## src/rtl/tone_pkg.sv

```systemverilog
// Shared definitions for the tone source arbiter: note codes, octave clamp,
// octave-0 half-period table at 100 MHz, and the arbiter state encoding.
package tone_pkg;

    localparam logic [2:0] NOTE_REST = 3'd0;
    localparam logic [2:0] NOTE_C    = 3'd1;
    localparam logic [2:0] NOTE_D    = 3'd2;
    localparam logic [2:0] NOTE_E    = 3'd3;
    localparam logic [2:0] NOTE_F    = 3'd4;
    localparam logic [2:0] NOTE_G    = 3'd5;
    localparam logic [2:0] NOTE_A    = 3'd6;
    localparam logic [2:0] NOTE_B    = 3'd7;

    // Highest octave the tone path supports; requests above it are clamped.
    localparam logic [2:0] OCT_MAX   = 3'd6;

    // Width of a half-period count (largest entry 764455 < 2**20).
    localparam int HALF_W = 20;

    typedef enum logic [1:0] {
        IDLE  = 2'd0,
        PLAY  = 2'd1,
        DRAIN = 2'd2,
        GAP   = 2'd3
    } state_t;

    // Octave-0 half period in clock cycles (C2..B2); rest maps to 0.
    function automatic logic [HALF_W-1:0] base_half(input logic [2:0] note);
        logic [HALF_W-1:0] h;
        case (note)
            NOTE_C:  h = 20'd764455;
            NOTE_D:  h = 20'd681050;
            NOTE_E:  h = 20'd606745;
            NOTE_F:  h = 20'd572692;
            NOTE_G:  h = 20'd510209;
            NOTE_A:  h = 20'd454545;
            NOTE_B:  h = 20'd404956;
            default: h = 20'd0;
        endcase
        return h;
    endfunction

    // Limit an octave request to the supported range.
    function automatic logic [2:0] clamp_octave(input logic [2:0] oct);
        logic [2:0] c;
        if (oct > OCT_MAX) begin
            c = OCT_MAX;
        end else begin
            c = oct;
        end
        return c;
    endfunction

endpackage

```

## src/rtl/tone_gen.sv

```systemverilog
// Square-wave generator: half-period counter plus toggle flop.
// load starts a fresh note (low phase first), force_low parks the output low,
// run advances the counter. wrap flags the cycle on which the output toggles.
module tone_gen
    import tone_pkg::*;
(
    input  logic              clk,
    input  logic              rst_n,
    input  logic [HALF_W-1:0] half,
    input  logic              run,
    input  logic              load,
    input  logic              force_low,
    output logic              speaker,
    output logic              wrap
);

    logic [HALF_W-1:0] cnt_r;
    logic              spk_r;

    // A half of 0 or 1 degenerates to a toggle every cycle rather than wrapping.
    assign wrap    = run && (({1'b0, cnt_r} + 21'd1) >= {1'b0, half});
    assign speaker = spk_r;

    // Counter and toggle flop; load/force_low take precedence over running.
    always_ff @(posedge clk or negedge rst_n) begin
        if (!rst_n) begin
            cnt_r <= 20'd0;
            spk_r <= 1'b0;
        end else if (load || force_low) begin
            cnt_r <= 20'd0;
            spk_r <= 1'b0;
        end else if (wrap) begin
            cnt_r <= 20'd0;
            spk_r <= ~spk_r;
        end else if (run) begin
            cnt_r <= cnt_r + 20'd1;
        end
    end

endmodule

```

## src/rtl/tone_source_arbiter.sv

```systemverilog
// Shares the speaker tone path between the live keyboard and the file player.
// Arbitrates ownership, enforces a minimum note hold, only releases the speaker
// on a low phase (click-free), and inserts a silent gap between notes.
module tone_source_arbiter
    import tone_pkg::*;
#(
    parameter int FILE_PRIORITY = 1,
    parameter int MIN_HOLD_CYC  = 2_000_000,
    parameter int GAP_CYC       = 500_000,
    parameter int DIV_SHIFT     = 0
) (
    input  logic       clk,
    input  logic       rst_n,
    input  logic       kb_valid,
    input  logic [2:0] kb_note,
    input  logic [2:0] kb_octave,
    input  logic       fp_valid,
    input  logic [2:0] fp_note,
    input  logic [2:0] fp_octave,
    output logic       speaker,
    output logic       grant_kb,
    output logic       grant_fp,
    output logic       busy,
    output logic [2:0] cur_note,
    output logic [2:0] cur_octave
);

    localparam logic FP_WINS = (FILE_PRIORITY != 0);
    localparam logic GAP_EN  = (GAP_CYC != 0);

    state_t            state_r;
    state_t            state_n;
    logic              grant_kb_r;
    logic              grant_fp_r;
    logic              busy_r;
    logic [2:0]        cur_note_r;
    logic [2:0]        cur_octave_r;
    logic [31:0]       hold_cnt_r;
    logic [31:0]       gap_cnt_r;

    logic              req_kb_s;
    logic              req_fp_s;
    logic [2:0]        kb_oct_c_s;
    logic [2:0]        fp_oct_c_s;
    logic              pick_fp_s;
    logic              own_req_s;
    logic              own_diff_s;
    logic              other_pre_s;
    logic              hold_done_s;
    logic              load_s;
    logic              run_s;
    logic              force_low_s;
    logic              speaker_s;
    logic              wrap_s;
    logic [5:0]        shift_s;
    logic [HALF_W-1:0] half_s;

    assign req_kb_s    = kb_valid && (kb_note != NOTE_REST);
    assign req_fp_s    = fp_valid && (fp_note != NOTE_REST);
    assign kb_oct_c_s  = clamp_octave(kb_octave);
    assign fp_oct_c_s  = clamp_octave(fp_octave);
    assign pick_fp_s   = req_fp_s && (!req_kb_s || FP_WINS);
    assign hold_done_s = (hold_cnt_r == 32'(MIN_HOLD_CYC));
    assign shift_s     = {3'b000, cur_octave_r} + 6'(DIV_SHIFT);
    assign half_s      = base_half(cur_note_r) >> shift_s;

    // Change-event inputs as seen from the currently granted source.
    always_comb begin
        own_req_s   = 1'b0;
        own_diff_s  = 1'b0;
        other_pre_s = 1'b0;
        if (grant_fp_r) begin
            own_req_s   = req_fp_s;
            own_diff_s  = (fp_note != cur_note_r) || (fp_oct_c_s != cur_octave_r);
            other_pre_s = req_kb_s && !FP_WINS;
        end else begin
            own_req_s   = req_kb_s;
            own_diff_s  = (kb_note != cur_note_r) || (kb_oct_c_s != cur_octave_r);
            other_pre_s = req_fp_s && FP_WINS;
        end
    end

    // Arbiter next-state and tone-generator controls.
    always_comb begin
        state_n     = state_r;
        load_s      = 1'b0;
        run_s       = 1'b0;
        force_low_s = 1'b0;
        case (state_r)
            IDLE: begin
                if (req_kb_s || req_fp_s) begin
                    load_s  = 1'b1;
                    state_n = PLAY;
                end else begin
                    state_n = IDLE;
                end
            end
            PLAY: begin
                run_s = 1'b1;
                // A dropped request releases at once; other changes wait out the hold.
                if (!own_req_s || (hold_done_s && (own_diff_s || other_pre_s))) begin
                    state_n = DRAIN;
                end else begin
                    state_n = PLAY;
                end
            end
            DRAIN: begin
                run_s = 1'b1;
                // Release when already low or on the falling toggle.
                if (!speaker_s || wrap_s) begin
                    force_low_s = 1'b1;
                    state_n     = GAP_EN ? GAP : IDLE;
                end else begin
                    state_n = DRAIN;
                end
            end
            GAP: begin
                if ((gap_cnt_r + 32'd1) >= 32'(GAP_CYC)) begin
                    state_n = IDLE;
                end else begin
                    state_n = GAP;
                end
            end
            default: begin
                force_low_s = 1'b1;
                state_n     = IDLE;
            end
        endcase
    end

    // State, ownership, latched note and hold/gap counters.
    always_ff @(posedge clk or negedge rst_n) begin
        if (!rst_n) begin
            state_r      <= IDLE;
            grant_kb_r   <= 1'b0;
            grant_fp_r   <= 1'b0;
            busy_r       <= 1'b0;
            cur_note_r   <= 3'd0;
            cur_octave_r <= 3'd0;
            hold_cnt_r   <= 32'd0;
            gap_cnt_r    <= 32'd0;
        end else begin
            state_r <= state_n;
            busy_r  <= (state_n != IDLE);
            case (state_r)
                IDLE: begin
                    if (load_s) begin
                        grant_fp_r   <= pick_fp_s;
                        grant_kb_r   <= !pick_fp_s;
                        cur_note_r   <= pick_fp_s ? fp_note : kb_note;
                        cur_octave_r <= pick_fp_s ? fp_oct_c_s : kb_oct_c_s;
                        hold_cnt_r   <= 32'd0;
                        gap_cnt_r    <= 32'd0;
                    end
                end
                PLAY: begin
                    if (!hold_done_s) begin
                        hold_cnt_r <= hold_cnt_r + 32'd1;
                    end
                end
                DRAIN: begin
                    if (force_low_s) begin
                        grant_kb_r   <= 1'b0;
                        grant_fp_r   <= 1'b0;
                        cur_note_r   <= 3'd0;
                        cur_octave_r <= 3'd0;
                        hold_cnt_r   <= 32'd0;
                        gap_cnt_r    <= 32'd0;
                    end
                end
                GAP: begin
                    gap_cnt_r <= gap_cnt_r + 32'd1;
                end
                default: begin
                    grant_kb_r <= 1'b0;
                    grant_fp_r <= 1'b0;
                end
            endcase
        end
    end

    tone_gen u_tone_gen (
        .clk       (clk),
        .rst_n     (rst_n),
        .half      (half_s),
        .run       (run_s),
        .load      (load_s),
        .force_low (force_low_s),
        .speaker   (speaker_s),
        .wrap      (wrap_s)
    );

    assign speaker    = speaker_s;
    assign grant_kb   = grant_kb_r;
    assign grant_fp   = grant_fp_r;
    assign busy       = busy_r;
    assign cur_note   = cur_note_r;
    assign cur_octave = cur_octave_r;

endmodule

```

## config.mk

```make
export PLATFORM = ihp-sg13g2
export DESIGN_NAME = tone_source_arbiter
export DESIGN_NICKNAME = d
export VERILOG_FILES = /design/src/rtl/tone_pkg.sv /design/src/rtl/tone_gen.sv /design/src/rtl/tone_source_arbiter.sv
export SDC_FILE = /design/constraint.sdc
export NUM_CORES = 1
export LEC_CHECK = 0
export BUFFER_PORTS_ARGS = -buffer_cell sg13g2_buf_1
export CORE_MARGIN = 30
export CORE_UTILIZATION = 55
export CTS_BUF_LIST = sg13g2_buf_8
export CTS_CLUSTER_SIZE = 7
export DETAILED_ROUTE_END_ITERATION = 7
export GPL_ROUTABILITY_DRIVEN = 0
export PLACE_DENSITY = 0.76
export SLEW_MARGIN = 30
export SYNTH_ARGS = -nofsm -noshare
export SYNTH_HDL_FRONTEND = slang
export SYNTH_SLANG_ARGS = --single-unit
export TNS_END_PERCENT = 30
```

## constraint.sdc

```tcl
create_clock -name clk -period 2.2 [get_ports clk]
set_input_delay 0.22 -clock clk [delete_from_list [all_inputs] [get_ports clk]]
set_output_delay 0.22 -clock clk [all_outputs]
set_load 0.02 [all_outputs]
```

# --- Word level (Yosys, flattened, before mapping) ---
# Cells that the tools add are included.
word_totals:
  register_bits: 96
  output_inout_bits: 10
  elab_cells: 103
op_classes:
  addsub: 4
  magnitude_cmp: 4
  eq_ne: 18
  shifts: 1
  n_mux: 38
  bitwise: 1
  n_reduce_logical: 27
op_table:
  columns: ["cell", "n"]
  rows:
  - ["$pmux 32 s3", 2]
  - ["$pmux 20 s7", 1]
  - ["$mux 32", 3]
  - ["$add 32x1->32 const B", 2]
  - ["$mux 20", 3]
  - ["$eq 32x21->1 const B", 1]
  - ["$ge 32x19->1 const B", 1]
  - ["$add 20x1->21 const B", 1]
  - ["$ge 21x20->1", 1]
  - ["$mux 3", 7]
  - ["$add 20x1->20 const B", 1]
  - ["$shr 20x3->20", 1]
  - ["$mux 1", 15]
  - ["$reduce_bool 3->1", 5]
  - ["$eq 3x3->1 const B", 4]
  - ["$ne 3x3->1", 4]
  - ["$pmux 3 s2", 2]
  - ["$pmux 2 s4", 1]
  - ["$logic_or 1x1->1", 7]
  - ["$eq 3x2->1 const B", 2]
  - ["$gt 3x3->1 const B", 2]
  - ["$reduce_and 3->1", 2]
  - ["$reduce_bool 2->1", 3]
  - ["$eq 2x2->1 const B", 2]
  - ["12 further kinds", 20]

# --- Depth between registers and ports, before layout ---
# Gate-level depths: netlist (run 1).
depth:
  ltp_word: 11
  ltp_mapped: 18
  mapped_depth_nobuf: 12

# --- By module ---
# From an unflattened synthesis (run 1), not the netlist that was laid out.
unflattened:
  hier_cells: 1191
  area_unflattened_um2: 15434.0
by_module_without_submodules:
  columns: ["module", "instances", "cells_each", "area_per_inst_um2", "seq_area_each_um2"]
  rows:
  - ["tone_source_arbiter", 1, 847, 11136.1, 3674.2]
  - ["tone_gen", 1, 344, 4298.0, 1028.8]

# --- Least setup slack after synthesis (run 1) ---
# No wires, ideal clock.
synth_path:
  path_type: "register to register"
  from: "register cur_octave_r[1] (netlist: cur_octave[1])"
  to: "register hold_cnt_r[29]"
  setup_ps: 127
  t_arrival_ps: 2197
  path_slack_ps: -124
  path_stages_with_launch: 18
  cell_sequence: "dfrbpq_1 > buf_4 > buf_4 > nor2b_1 > a22oi_1 > a221oi_1 > buf_1 > xnor2_1 > a221oi_1 > nor4_2 > and2_1 > nand4_1 > a21o_1 > and2_1 > buf_2 > buf_4 > or4_1 > o21ai_1"
synth_between:
  elab_chain_len: 8
synth_rtl:
  columns: ["element", "line_no", "rtl"]
  rows:
  - ["from (decl)", "tone_source_arbiter.sv:37", "logic [2:0] cur_octave_r;"]
  - ["from (signal assigned)", "tone_source_arbiter.sv:151", "cur_octave_r <= pick_fp_s ? fp_oct_c_s : kb_oct_c_s;"]
  - ["$shr 20x3->20", "tone_source_arbiter.sv:65", "assign half_s = base_half(cur_note_r) >> shift_s;"]
  - ["$ge 21x20->1", "tone_gen.sv:21", "assign wrap = run && (({1'b0, cnt_r} + 21'd1) >= {1'b0, half});"]
  - ["$logic_and 1x1->1", "tone_gen.sv:21", null]
  - ["$logic_or 1x1->1", "tone_source_arbiter.sv:110", "if (!speaker_s || wrap_s) begin"]
  - ["$mux 1", "tone_source_arbiter.sv:110", null]
  - ["$mux 1", "tone_source_arbiter.sv:89", "case (state_r)"]
  - ["$ne 2x1->1 (no source line)", null, null]
  - ["$reduce_and 4->1 (no source line)", null, null]
  - ["to (signal assigned)", "tone_source_arbiter.sv:158", "hold_cnt_r <= hold_cnt_r + 32'd1;"]
  - ["to (decl)", "tone_source_arbiter.sv:38", "logic [31:0] hold_cnt_r;"]
# No other way between the ends.
# A chain may end at the register's enable or synchronous reset.

# --- Worst setup path after layout (run 1) ---
layout_path:
  from: "register cur_octave_r[1] (netlist: cur_octave[1])"
  to: "register hold_cnt_r[30]"
# The elaborated chain is that of the path after synthesis.

==> results.sh, run 1 <==
export IMPL_netlist_area_sq_mm=0.01500
export IMPL_synthToLayoutAreaGrowth_pct=22.90
export IMPL_power_leakage_nw=641.1
export IMPL_rsz0062_at_grt="true"
export IMPL_grt_max_degree=17
export IMPL_numClockSinks=96
export IMPL_clkPwrFrac_pct=10.9
export IMPL_worstPathArrival_ps=2640
export IMPL_r2r_start="cur_octave[1]"
export IMPL_grtUsagemetal3_pct=14.12
export IMPL_power_switching_mw=3.642
export IMPL_fin_tns_setup_ps=-22020
export IMPL_vias=9644
export IMPL_final_setup_skew_ps=13.22
export IMPL_clk_path_buf_depth=2
export IMPL_wl_per_cell_um=24.26
export IMPL_ir_drop_mv=10.24
export IMPL_core_sq_mm=0.02676
export IMPL_syn_nets=1172
export IMPL_post_route_period_util_pct=114.6
export IMPL_drt_iter0_drc=654
export IMPL_switching_share_pct=37.75
export IMPL_endpoint_kind="flip-flop"
export IMPL_drtPass1Iterations=4
export IMPL_rows=43
export IMPL_final_util_pct=68.87
export IMPL_ys_flop_type="dfrbpq_1"
export IMPL_path_max_fanout=8
export IMPL_cts_root_buf="buf_8"
export IMPL_seqPwrFrac_pct=29.5
export IMPL_use_metal2_pct=21.46
export IMPL_p_comb_share_pct=59.6
export IMPL_antennaDiodeCount=0
export IMPL_start_util_pct=56.04
export IMPL_outcome="complete, but fails checks"
export IMPL_synth_commonest_cells="o21ai_1, dfrbpq_1, nand2_1"
export IMPL_clkSlewWorstSetupHoldPaths_ps=30
export IMPL_ys_ff_latch=96
export IMPL_slew_headroom_pct=84.44
export IMPL_dpl_cell_area_sq_mm=0.01690
export IMPL_htree_levels=4
export IMPL_worstSetupStartpoint="cur_octave[1]"
export IMPL_grt_usage_pct=8.819
export IMPL_power_density_mw_per_mm2=523.4
export IMPL_drc=0
export IMPL_synth_top_area_share_pct=31.36
export IMPL_finalHoldViolations=0
export IMPL_crit_type="reg2reg"
export IMPL_internal_power_mw=6.005
export IMPL_dieHeight_um=225.1
export IMPL_yosysTopAreaCell="dfrbpq_1"
export IMPL_metal3_length_um=15560
export IMPL_vias_per_cell=6.615
export IMPL_crit_required_ps=2320
export IMPL_whs_ps=292.8
export IMPL_wirelength_um=35380
export IMPL_layout_setup_ws_ps=-320.2
export IMPL_maxCapViolCount=0
export IMPL_drive_gt1_share_pct=14.06
export IMPL_cts_made_buffers=17
export IMPL_boundaryPins=26
export IMPL_ant_nets=0
export IMPL_die_area_sq_mm=0.05068
export IMPL_worstReg2RegEnd="hold_cnt_r[30]"
export IMPL_n_tap_cell=0
export IMPL_synth_area_top_cells="dfrbpq_1, o21ai_1, a21oi_1"
export IMPL_port_buffers=25
export IMPL_slew_violations=0
export IMPL_metal4_usage_pct=0.5014
export IMPL_clk_latency_ps=240
export IMPL_startpoint_type="flip-flop"
export IMPL_period_minus_slack_ps=2520
export IMPL_syn_area_per_cell_sq_um=12.97
export IMPL_wl_metal4_um=2628
export IMPL_drt_metal2_wl_um=17170
export IMPL_violations="fanout limit, setup timing"
export IMPL_fmaxAchievable_ghz=0.3968
export IMPL_drv_fanout=1
export IMPL_crit_path_end="hold_cnt_r[30]"
export IMPL_post_place_ws_ps=-394.5
export IMPL_synth_cell_types=37
export IMPL_grt_overflow_total=0
export IMPL_rrSetupSlack_ps=-320
export IMPL_reg2regPathDepth=19
export IMPL_grt_pass1_wl_um=55060
export IMPL_yosysSeqAreaShare_pct=31.36
export IMPL_synth_most_common_cell="o21ai_1"
export IMPL_setup_viol=94
export IMPL_dp_hpwl_um=27030
export IMPL_yosysWarnings=1
export IMPL_nets=1461
export IMPL_synth_cells=1156
export IMPL_antenna_found_initial=0
export IMPL_fillers=1303
export IMPL_fin_area_sq_mm=0.01843
export IMPL_tightest_slew_ps=390.0
export IMPL_grt_pass1_vias=9034
export IMPL_die_w_um=225.1
export IMPL_hold_path_class="in2reg"
export IMPL_cts_tree="done"
export IMPL_busiest_layer="Metal2"
==> cell usage in the layout, fill, tap and decap left out, types with 4 or more instances in the layout <==
cell type and instances:
a21o_1 32, a21oi_1 68, a21oi_2 14, a221oi_1 28, a22oi_1 36, and2_1 48, and3_1 14, and4_1 9
buf_1 270, buf_16 7, buf_2 67, buf_4 10, buf_8 48, dfrbpq_1 90, dfrbpq_2 6, inv_1 62
mux2_1 22, nand2_1 84, nand2_2 13, nand2b_1 30, nand3_1 69, nand3b_1 16, nand4_1 43, nor2_1 82
nor2_2 8, nor2b_1 16, nor2b_2 11, nor3_1 29, nor3_2 4, nor4_1 19, nor4_2 7, o21ai_1 125
or2_1 12, or3_1 9, or4_1 6, xnor2_1 22, xor2_1 11
==> per-layer routing <==
layer,part of all wire [%],vias to the layer above
Metal5,0.059,-
Metal4,7.4,4
Metal3,44,466
Metal2,49,4410
Metal1,-,4764
==> flip-flops by register name, indices dropped and copies added, names as in the netlist <==
signal / flops
hold_cnt_r: 32
u_tone_gen.cnt_r: 20
state_r: 2
cur_octave: 3
u_tone_gen.speaker: 1
busy: 1
gap_cnt_r: 32
grant_fp: 1
grant_kb: 1
cur_note: 3
==> through the flow <==
| step | std cells | power [mW] |
|---|---|---|
| 3_3_place_gp | 1388 | 7.427 |
| 5_1_grt | 1458 | 10.15 |
| 4_1_cts | 1447 | 9.303 |
| 3_5_place_dp | 1388 | 7.532 |
| 6_report | 1458 | 9.647 |
| 2_1_floorplan | 1156 | 5.797 |
==> final cells by class <==
class,count,area (sq um),share of cell area [%]
Sequential cell,96,4714,25.58
Inverter,50,277.6,1.506
Multi-Input combinational cell,895,9195,49.89
Clock inverter,15,81.65,0.4430
Clock buffer,17,401.0,2.176
Timing Repair Buffer,385,3761,20.41
==> kinds of logic (layout without fill, tap and decap cells) <==
family,Yosys count,count (layout),synth area share [%]
xor+xnor,33,33,3.194
simple gates,535,535,32.78
flops,96,96,31.36
compound gates,304,304,20.67
buf+inv,165,467,9.075
mux,23,23,2.916
==> worst max-delay path, stage by stage (launching register included) <==
cell and delay, ps:
dfrbpq_2 220, buf_8 90, buf_16 70, and2_1 110
buf_8 90, a21oi_1 80, o21ai_1 110, a221oi_1 100
buf_2 140, buf_1 80, a22oi_1 80, o21ai_1 70
nor4_2 160, a22oi_1 180, buf_2 120, a21o_2 160
and2_2 150, buf_2 90, nor3_2 100, mux2_1 180
==> what timing repair did <==
action,CTS,global route
gates resized for setup,95,26
hold endpoints to repair,0,0
pin swaps,55,21
setup buffers,28,12
endpoints found under the setup margin,94,96
hold buffers,0,0
==> power by group through the flow <==
stage	sequential (mW)	clock, mW	combinational (mW)
after floorplan	2.81	0	2.98
after global placement	2.85	0	4.58
after detailed placement	2.86	0	4.67
after CTS	2.84	1.06	5.39
after global routing	2.86	1.14	6.14
final	2.85	1.05	5.75
==> how the worst min path moves through the flow <==
stage	slack [ps]	start	depth (start not counted)	to
floorplan	280	gap_cnt_r[18]	1	gap_cnt_r[18]
global placement	290	grant_kb	2	grant_kb
detailed placement	290	grant_kb	2	grant_kb
CTS	280	fp_note[2]	4	cur_note[2]
global route	270	kb_note[2]	4	cur_note[2]
finish	290	fp_note[2]	4	cur_note[2]
(Power assumes the default switching activity.)
==> run 2: changes to the inputs <==
--- a/config.mk
+++ b/config.mk
@@ -15,2 +15,3 @@
 export PLACE_DENSITY = 0.76
+export SKIP_LAST_GASP = 1
 export SLEW_MARGIN = 30
==> constraint.sdc (replaced) <==
create_clock -name clk -period 2.1 [get_ports clk]
set_input_delay 0.42 -clock clk [delete_from_list [all_inputs] [get_ports clk]]
set_output_delay 0.42 -clock clk [all_outputs]
set_load 0.02 [all_outputs]
==> results.sh, run 2 (same netlist as run 1, synthesis figures left out) <==
export IMPL_boundaryPins=26
export IMPL_cts_made_buffers=17
export IMPL_finalHoldViolations=0
export IMPL_r2r_start="cur_octave[0]"
export IMPL_crit_type="reg2reg"
export IMPL_drt_metal2_wl_um=16780
export IMPL_dp_hpwl_um=26930
export IMPL_final_common_cell="buf_1"
export IMPL_grt_pass1_vias=9269
export IMPL_port_buffers=25
export IMPL_reg2regPathDepth=17
export IMPL_min_path_cells=1
export IMPL_violations="fanout limit, setup timing"
export IMPL_numClockSinks=96
export IMPL_fillers=1308
export IMPL_wl_metal4_um=3141
export IMPL_cts_root_buf="buf_8"
export IMPL_wl_per_cell_um=23.72
export IMPL_die_area_sq_mm=0.05068
export IMPL_clkSlewWorstSetupHoldPaths_ps=30
export IMPL_cts_tree="done"
export IMPL_final_seq_area_sq_mm=0.004714
export IMPL_drive_gt1_share_pct=12.72
export IMPL_metal3_length_um=15460
export IMPL_vias_per_cell=6.572
export IMPL_rsz0062_at_grt="true"
export IMPL_dieHeight_um=225.1
export IMPL_hold_path_class="reg2reg"
export IMPL_stdcell_count=1494
export IMPL_synthToLayoutAreaGrowth_pct=22.99
export IMPL_outcome="complete, but fails checks"
export IMPL_tightest_slew_ps=324.3
export IMPL_wirelength_um=35450
export IMPL_ant_nets=0
export IMPL_n_tap_cell=0
export IMPL_ctsHoldBuffers=0
export IMPL_reg_largest_list="gap_cnt_r (32), hold_cnt_r (32), u_tone_gen.cnt_r (20)"
export IMPL_placed_cells=1420
export IMPL_htree_levels=4
export IMPL_drc=0
export IMPL_holdPathEnd="gap_cnt_r[6]"
export IMPL_nets=1497
export IMPL_slew_headroom_pct=87.07
export IMPL_clk_latency_ps=240
export IMPL_antennaDiodeCount=0
export IMPL_layout_setup_ws_ps=-418.4
export IMPL_vias=9818
export IMPL_multi_input_area_sq_mm=0.009157
export IMPL_power_density_mw_per_mm2=532.3
export IMPL_power_leakage_nw=638.8
export IMPL_grt_usage_pct=9.050
export IMPL_path_max_fanout=7
export IMPL_post_place_ws_ps=-471.3
export IMPL_worstReg2RegEnd="gap_cnt_r[3]"
export IMPL_drtPass1Iterations=5
export IMPL_drv_fanout=1
export IMPL_core_sq_mm=0.02676
export IMPL_startpoint_type="flip-flop"
export IMPL_crit_required_ps=2200
export IMPL_post_route_period_util_pct=119.9
export IMPL_period_minus_slack_ps=2518
export IMPL_endpoint_kind="flip-flop"
export IMPL_ir_drop_mv=11.96
export IMPL_fmaxAchievable_ghz=0.3971
export IMPL_min_from="gap_cnt_r[6]"
export IMPL_start_util_pct=56.04
export IMPL_grt_overflow_total=0
export IMPL_layout_common_cells="buf_1, o21ai_1, dfrbpq_1"
export IMPL_final_setup_skew_ps=5.675
export IMPL_grt_max_degree=17
export IMPL_die_w_um=225.1
export IMPL_drt_iter0_drc=808
export IMPL_antenna_found_initial=0
export IMPL_setup_viol=96
export IMPL_slew_violations=0
export IMPL_grt_pass1_wl_um=56580
export IMPL_worstPathArrival_ps=2620
export IMPL_rows=43
export IMPL_rrSetupSlack_ps=-420
export IMPL_clk_path_buf_depth=2
export IMPL_maxCapViolCount=0
[run 2: cell count changes in the layout (fill, tap and decap cells not counted), sizes merged]
| cell | delta |
|---|---|
| buf | +36 |
[run 2: area by class of cell]
| cell class | instances | area share, % |
|---|---|---|
| clock buffers | 17 | 2.174 |
| multi-input cells | 895 | 49.65 |
| inverters | 50 | 1.505 |
| clock inverters | 15 | 0.4427 |
| flip-flops and latches | 96 | 25.56 |
| repair buffers | 421 | 20.67 |
[run 2: critical path, stage by stage (launching register included)]
cell and delay (ps):
dfrbpq_2 250, buf_8 110, buf_8 70, nand2b_1 70
o21ai_1 130, a221oi_1 110, buf_2 120, buf_1 80
o21ai_1 120, a21o_1 140, nand4_1 180, a21o_1 160
a22oi_1 170, a21oi_2 150, buf_1 100, nor2_1 140
nand2_1 160, o21ai_1 130
[run 2: worst max-delay path by stage]
stage	slack [ps]	to	depth (start not counted)	startpoint
floorplan	-130	hold_cnt_r[19]	15	u_tone_gen.cnt_r[0]
global placement	-410	hold_cnt_r[30]	14	cur_octave[1]
global route	-520	hold_cnt_r[18]	18	cur_octave[0]
detailed placement	-470	hold_cnt_r[30]	14	cur_octave[1]
finish	-420	gap_cnt_r[3]	17	cur_octave[0]
CTS	-260	hold_cnt_r[20]	16	cur_octave[1]
[run 2: routing by layer]
metal | up-vias | part of all wire, % | GRT usage, %
Metal1 | 4832 | - | -
Metal2 | 4456 | 47 | 22.51
Metal3 | 520 | 44 | 14.12
Metal4 | 10 | 8.9 | 0.4844
Metal5 | - | 0.18 | 0.01357
[run 2: stage by stage]
stage                     cell area [sq um]  utilization, %  hold WS, ps  TNS (ps)  power (mW)
after floorplan                       15130               -        281.8     -3331       6.157
after global placement                17040           63.68        287.4    -30310       7.706
after detailed placement              17040           63.68        303.5    -35030       7.804
after CTS                             18200           68.03        313.8    -18250       9.484
after global routing                  18440           68.92        332.5    -44240       10.37
final                                 18440           68.92        310.2    -34500       9.818
[run 2: what timing repair did]
item                                    CTS  global route
pin swaps                                48            36
endpoints found under the setup margin   96            96
setup buffers                            32            13
gates resized for setup                  68            35
[run 2: where the power goes]
part           switching, mW  internal (mW)
Combinational           3.08           2.64
Clock                  0.484          0.612
Sequential             0.173           2.82
Total                   3.74           6.08
==> run 3: changes to the inputs <==
- BUFFER_PORTS_ARGS: -buffer_cell sg13g2_buf_1 -> -buffer_cell sg13g2_buf_4
- CORE_ASPECT_RATIO: not set -> 1.1
==> results.sh, run 3 (same netlist as run 1, synthesis figures left out) <==
export IMPL_cts_tree="done"
export IMPL_grt_pass1_wl_um=57410
export IMPL_clkSlewWorstSetupHoldPaths_ps=30
export IMPL_wirelength_um=36280
export IMPL_violations="fanout limit, setup timing"
export IMPL_clk_path_buf_depth=2
export IMPL_grt_max_degree=17
export IMPL_rrSetupSlack_ps=-380
export IMPL_dp_hpwl_um=28080
export IMPL_slew_headroom_pct=88.18
export IMPL_crit_type="reg2reg"
export IMPL_crit_required_ps=2200
export IMPL_antennaDiodeCount=0
export IMPL_min_from="gap_cnt_r[6]"
export IMPL_port_buffers=25
export IMPL_drive_gt1_share_pct=14.39
export IMPL_grt_usage_pct=9.259
export IMPL_path_max_fanout=8
export IMPL_ir_drop_mv=18.68
export IMPL_rows=45
export IMPL_cts_root_buf="buf_8"
export IMPL_slew_violations=0
export IMPL_drv_fanout=1
export IMPL_ctsHoldBuffers=0
export IMPL_layout_setup_ws_ps=-379.3
export IMPL_endpoint_kind="flip-flop"
export IMPL_die_w_um=217.4
export IMPL_core_sq_mm=0.02670
export IMPL_layout_common_cells="buf_1, o21ai_1, nand2_1, dfrbpq_1"
export IMPL_slowest_delay_ps=230
export IMPL_wl_per_cell_um=24.40
export IMPL_clk_latency_ps=240
export IMPL_maxCapViolCount=0
export IMPL_reg_largest_list="gap_cnt_r (32), hold_cnt_r (32), u_tone_gen.cnt_r (20)"
export IMPL_startpoint_type="flip-flop"
export IMPL_worstPathArrival_ps=2580
export IMPL_dieHeight_um=233.2
export IMPL_reg2regPathDepth=17
export IMPL_die_area_sq_mm=0.05070
export IMPL_slowest_stage="dfrbpq_2"
export IMPL_hold_path_class="reg2reg"
export IMPL_stdcell_count=1487
export IMPL_setup_viol=96
export IMPL_power_density_mw_per_mm2=538.6
export IMPL_htree_levels=4
export IMPL_n_tap_cell=0
export IMPL_period_minus_slack_ps=2479
export IMPL_start_util_pct=56.17
export IMPL_fmaxAchievable_ghz=0.4033
export IMPL_fin_tns_setup_ps=-29270
export IMPL_drt_iter0_drc=881
export IMPL_final_common_cell="buf_1"
export IMPL_grt_overflow_total=0
export IMPL_drc=0
export IMPL_ant_nets=0
export IMPL_cp_cell_sequence="buf_1 -> nor2b_2 -> buf_2 -> nand2_1 -> nand4_1 -> buf_2 -> a221oi_1 -> o21ai_1 -> and4_1 -> nand4_1 -> a21oi_1 -> buf_1 -> a21o_1 -> and2_2 -> buf_4 -> nand3_1 -> o21ai_1"
export IMPL_r2r_start="cur_note[1]"
export IMPL_power_leakage_nw=623.9
export IMPL_nets=1490
export IMPL_post_route_period_util_pct=118.1
export IMPL_holdPathEnd="gap_cnt_r[6]"
export IMPL_numClockSinks=96
export IMPL_antenna_found_initial=0
export IMPL_vias_per_cell=6.652
export IMPL_finalHoldViolations=0
export IMPL_final_setup_skew_ps=14.71
export IMPL_grt_pass1_vias=9164
export IMPL_rsz0062_at_grt="true"
export IMPL_tightest_slew_ps=296.5
export IMPL_min_path_cells=1
export IMPL_boundaryPins=26
export IMPL_placed_cells=1415
export IMPL_drtPass1Iterations=5
export IMPL_power_total_mw=10.02
export IMPL_outcome="complete, but fails checks"
export IMPL_vias=9892
export IMPL_synthToLayoutAreaGrowth_pct=24.02
export IMPL_cts_made_buffers=17
export IMPL_worstReg2RegEnd="gap_cnt_r[12]"
[run 3: cell types whose count changed in the layout (fill, tap and decap cells not counted), moves of 7 or more]
cell and delta:
a21oi_1 +7, nor2_2 +10, nand2_1 +7, buf_1 -39
buf_8 +7, nand2_2 -7, buf_4 +29, a21oi_2 -7
nor2_1 -10
[run 3: critical path: cells and delay by family (launching register included)]
kind / cells / cell delay (ps)
simple gates: 7 / 880
buf+inv: 5 / 690
compound gates: 5 / 540
flops: 1 / 230
[run 3: where the power goes]
part / switching (mW) / internal (mW)
Sequential: 0.163 / 2.82
Clock: 0.495 / 0.612
Combinational: 3.16 / 2.76
Total: 3.82 / 6.19
[run 3: how the worst max path moves through the flow]
| stage | from | to | slack [ps] |
|---|---|---|---|
| 2_1_floorplan | u_tone_gen.cnt_r[0] | hold_cnt_r[19] | -130 |
| 3_3_place_gp | cur_octave[1] | hold_cnt_r[31] | -410 |
| 3_5_place_dp | cur_octave[1] | hold_cnt_r[31] | -500 |
| 4_1_cts | cur_octave[1] | hold_cnt_r[31] | -290 |
| 5_1_grt | cur_octave[1] | hold_cnt_r[31] | -490 |
| 6_report | cur_note[1] | gap_cnt_r[12] | -380 |
[run 3: final cells by class]
cell class | count | area [sq um]
Fill cell | 1317 | 8101
Sequential cell | 96 | 4712
Multi-Input combinational cell | 895 | 9119
Clock inverter | 15 | 81.65
Clock buffer | 17 | 401.0
Timing Repair Buffer | 414 | 4006
Inverter | 50 | 277.6
[run 3: layer usage]
layer	GRT usage (%)	vias up	wire, um
Metal5	0.09500	-	186
Metal4	0.9247	13	3511
Metal3	12.38	577	13710
Metal2	25.17	4466	18870
Metal1	-	4836	-
[run 3: repair_timing]
| item | 4_1_cts | 5_1_grt |
|---|---|---|
| setup buffers | 24 | 18 |
| pin swaps | 46 | 31 |
| endpoints found under the setup margin | 94 | 96 |
| resized for setup | 63 | 35 |
[run 3: per-stage QoR]
stage	util, %	setup slack, ps	area [sq um]	hold WS (ps)
2_1_floorplan	-	-126.0	15130	281.8
6_report	69.66	-379.3	18600	315.7
3_5_place_dp	64.62	-497.2	17250	305.4
5_1_grt	69.66	-489.7	18600	326.8
4_1_cts	68.56	-287.9	18300	316.8
3_3_place_gp	64.62	-411.2	17250	291.5
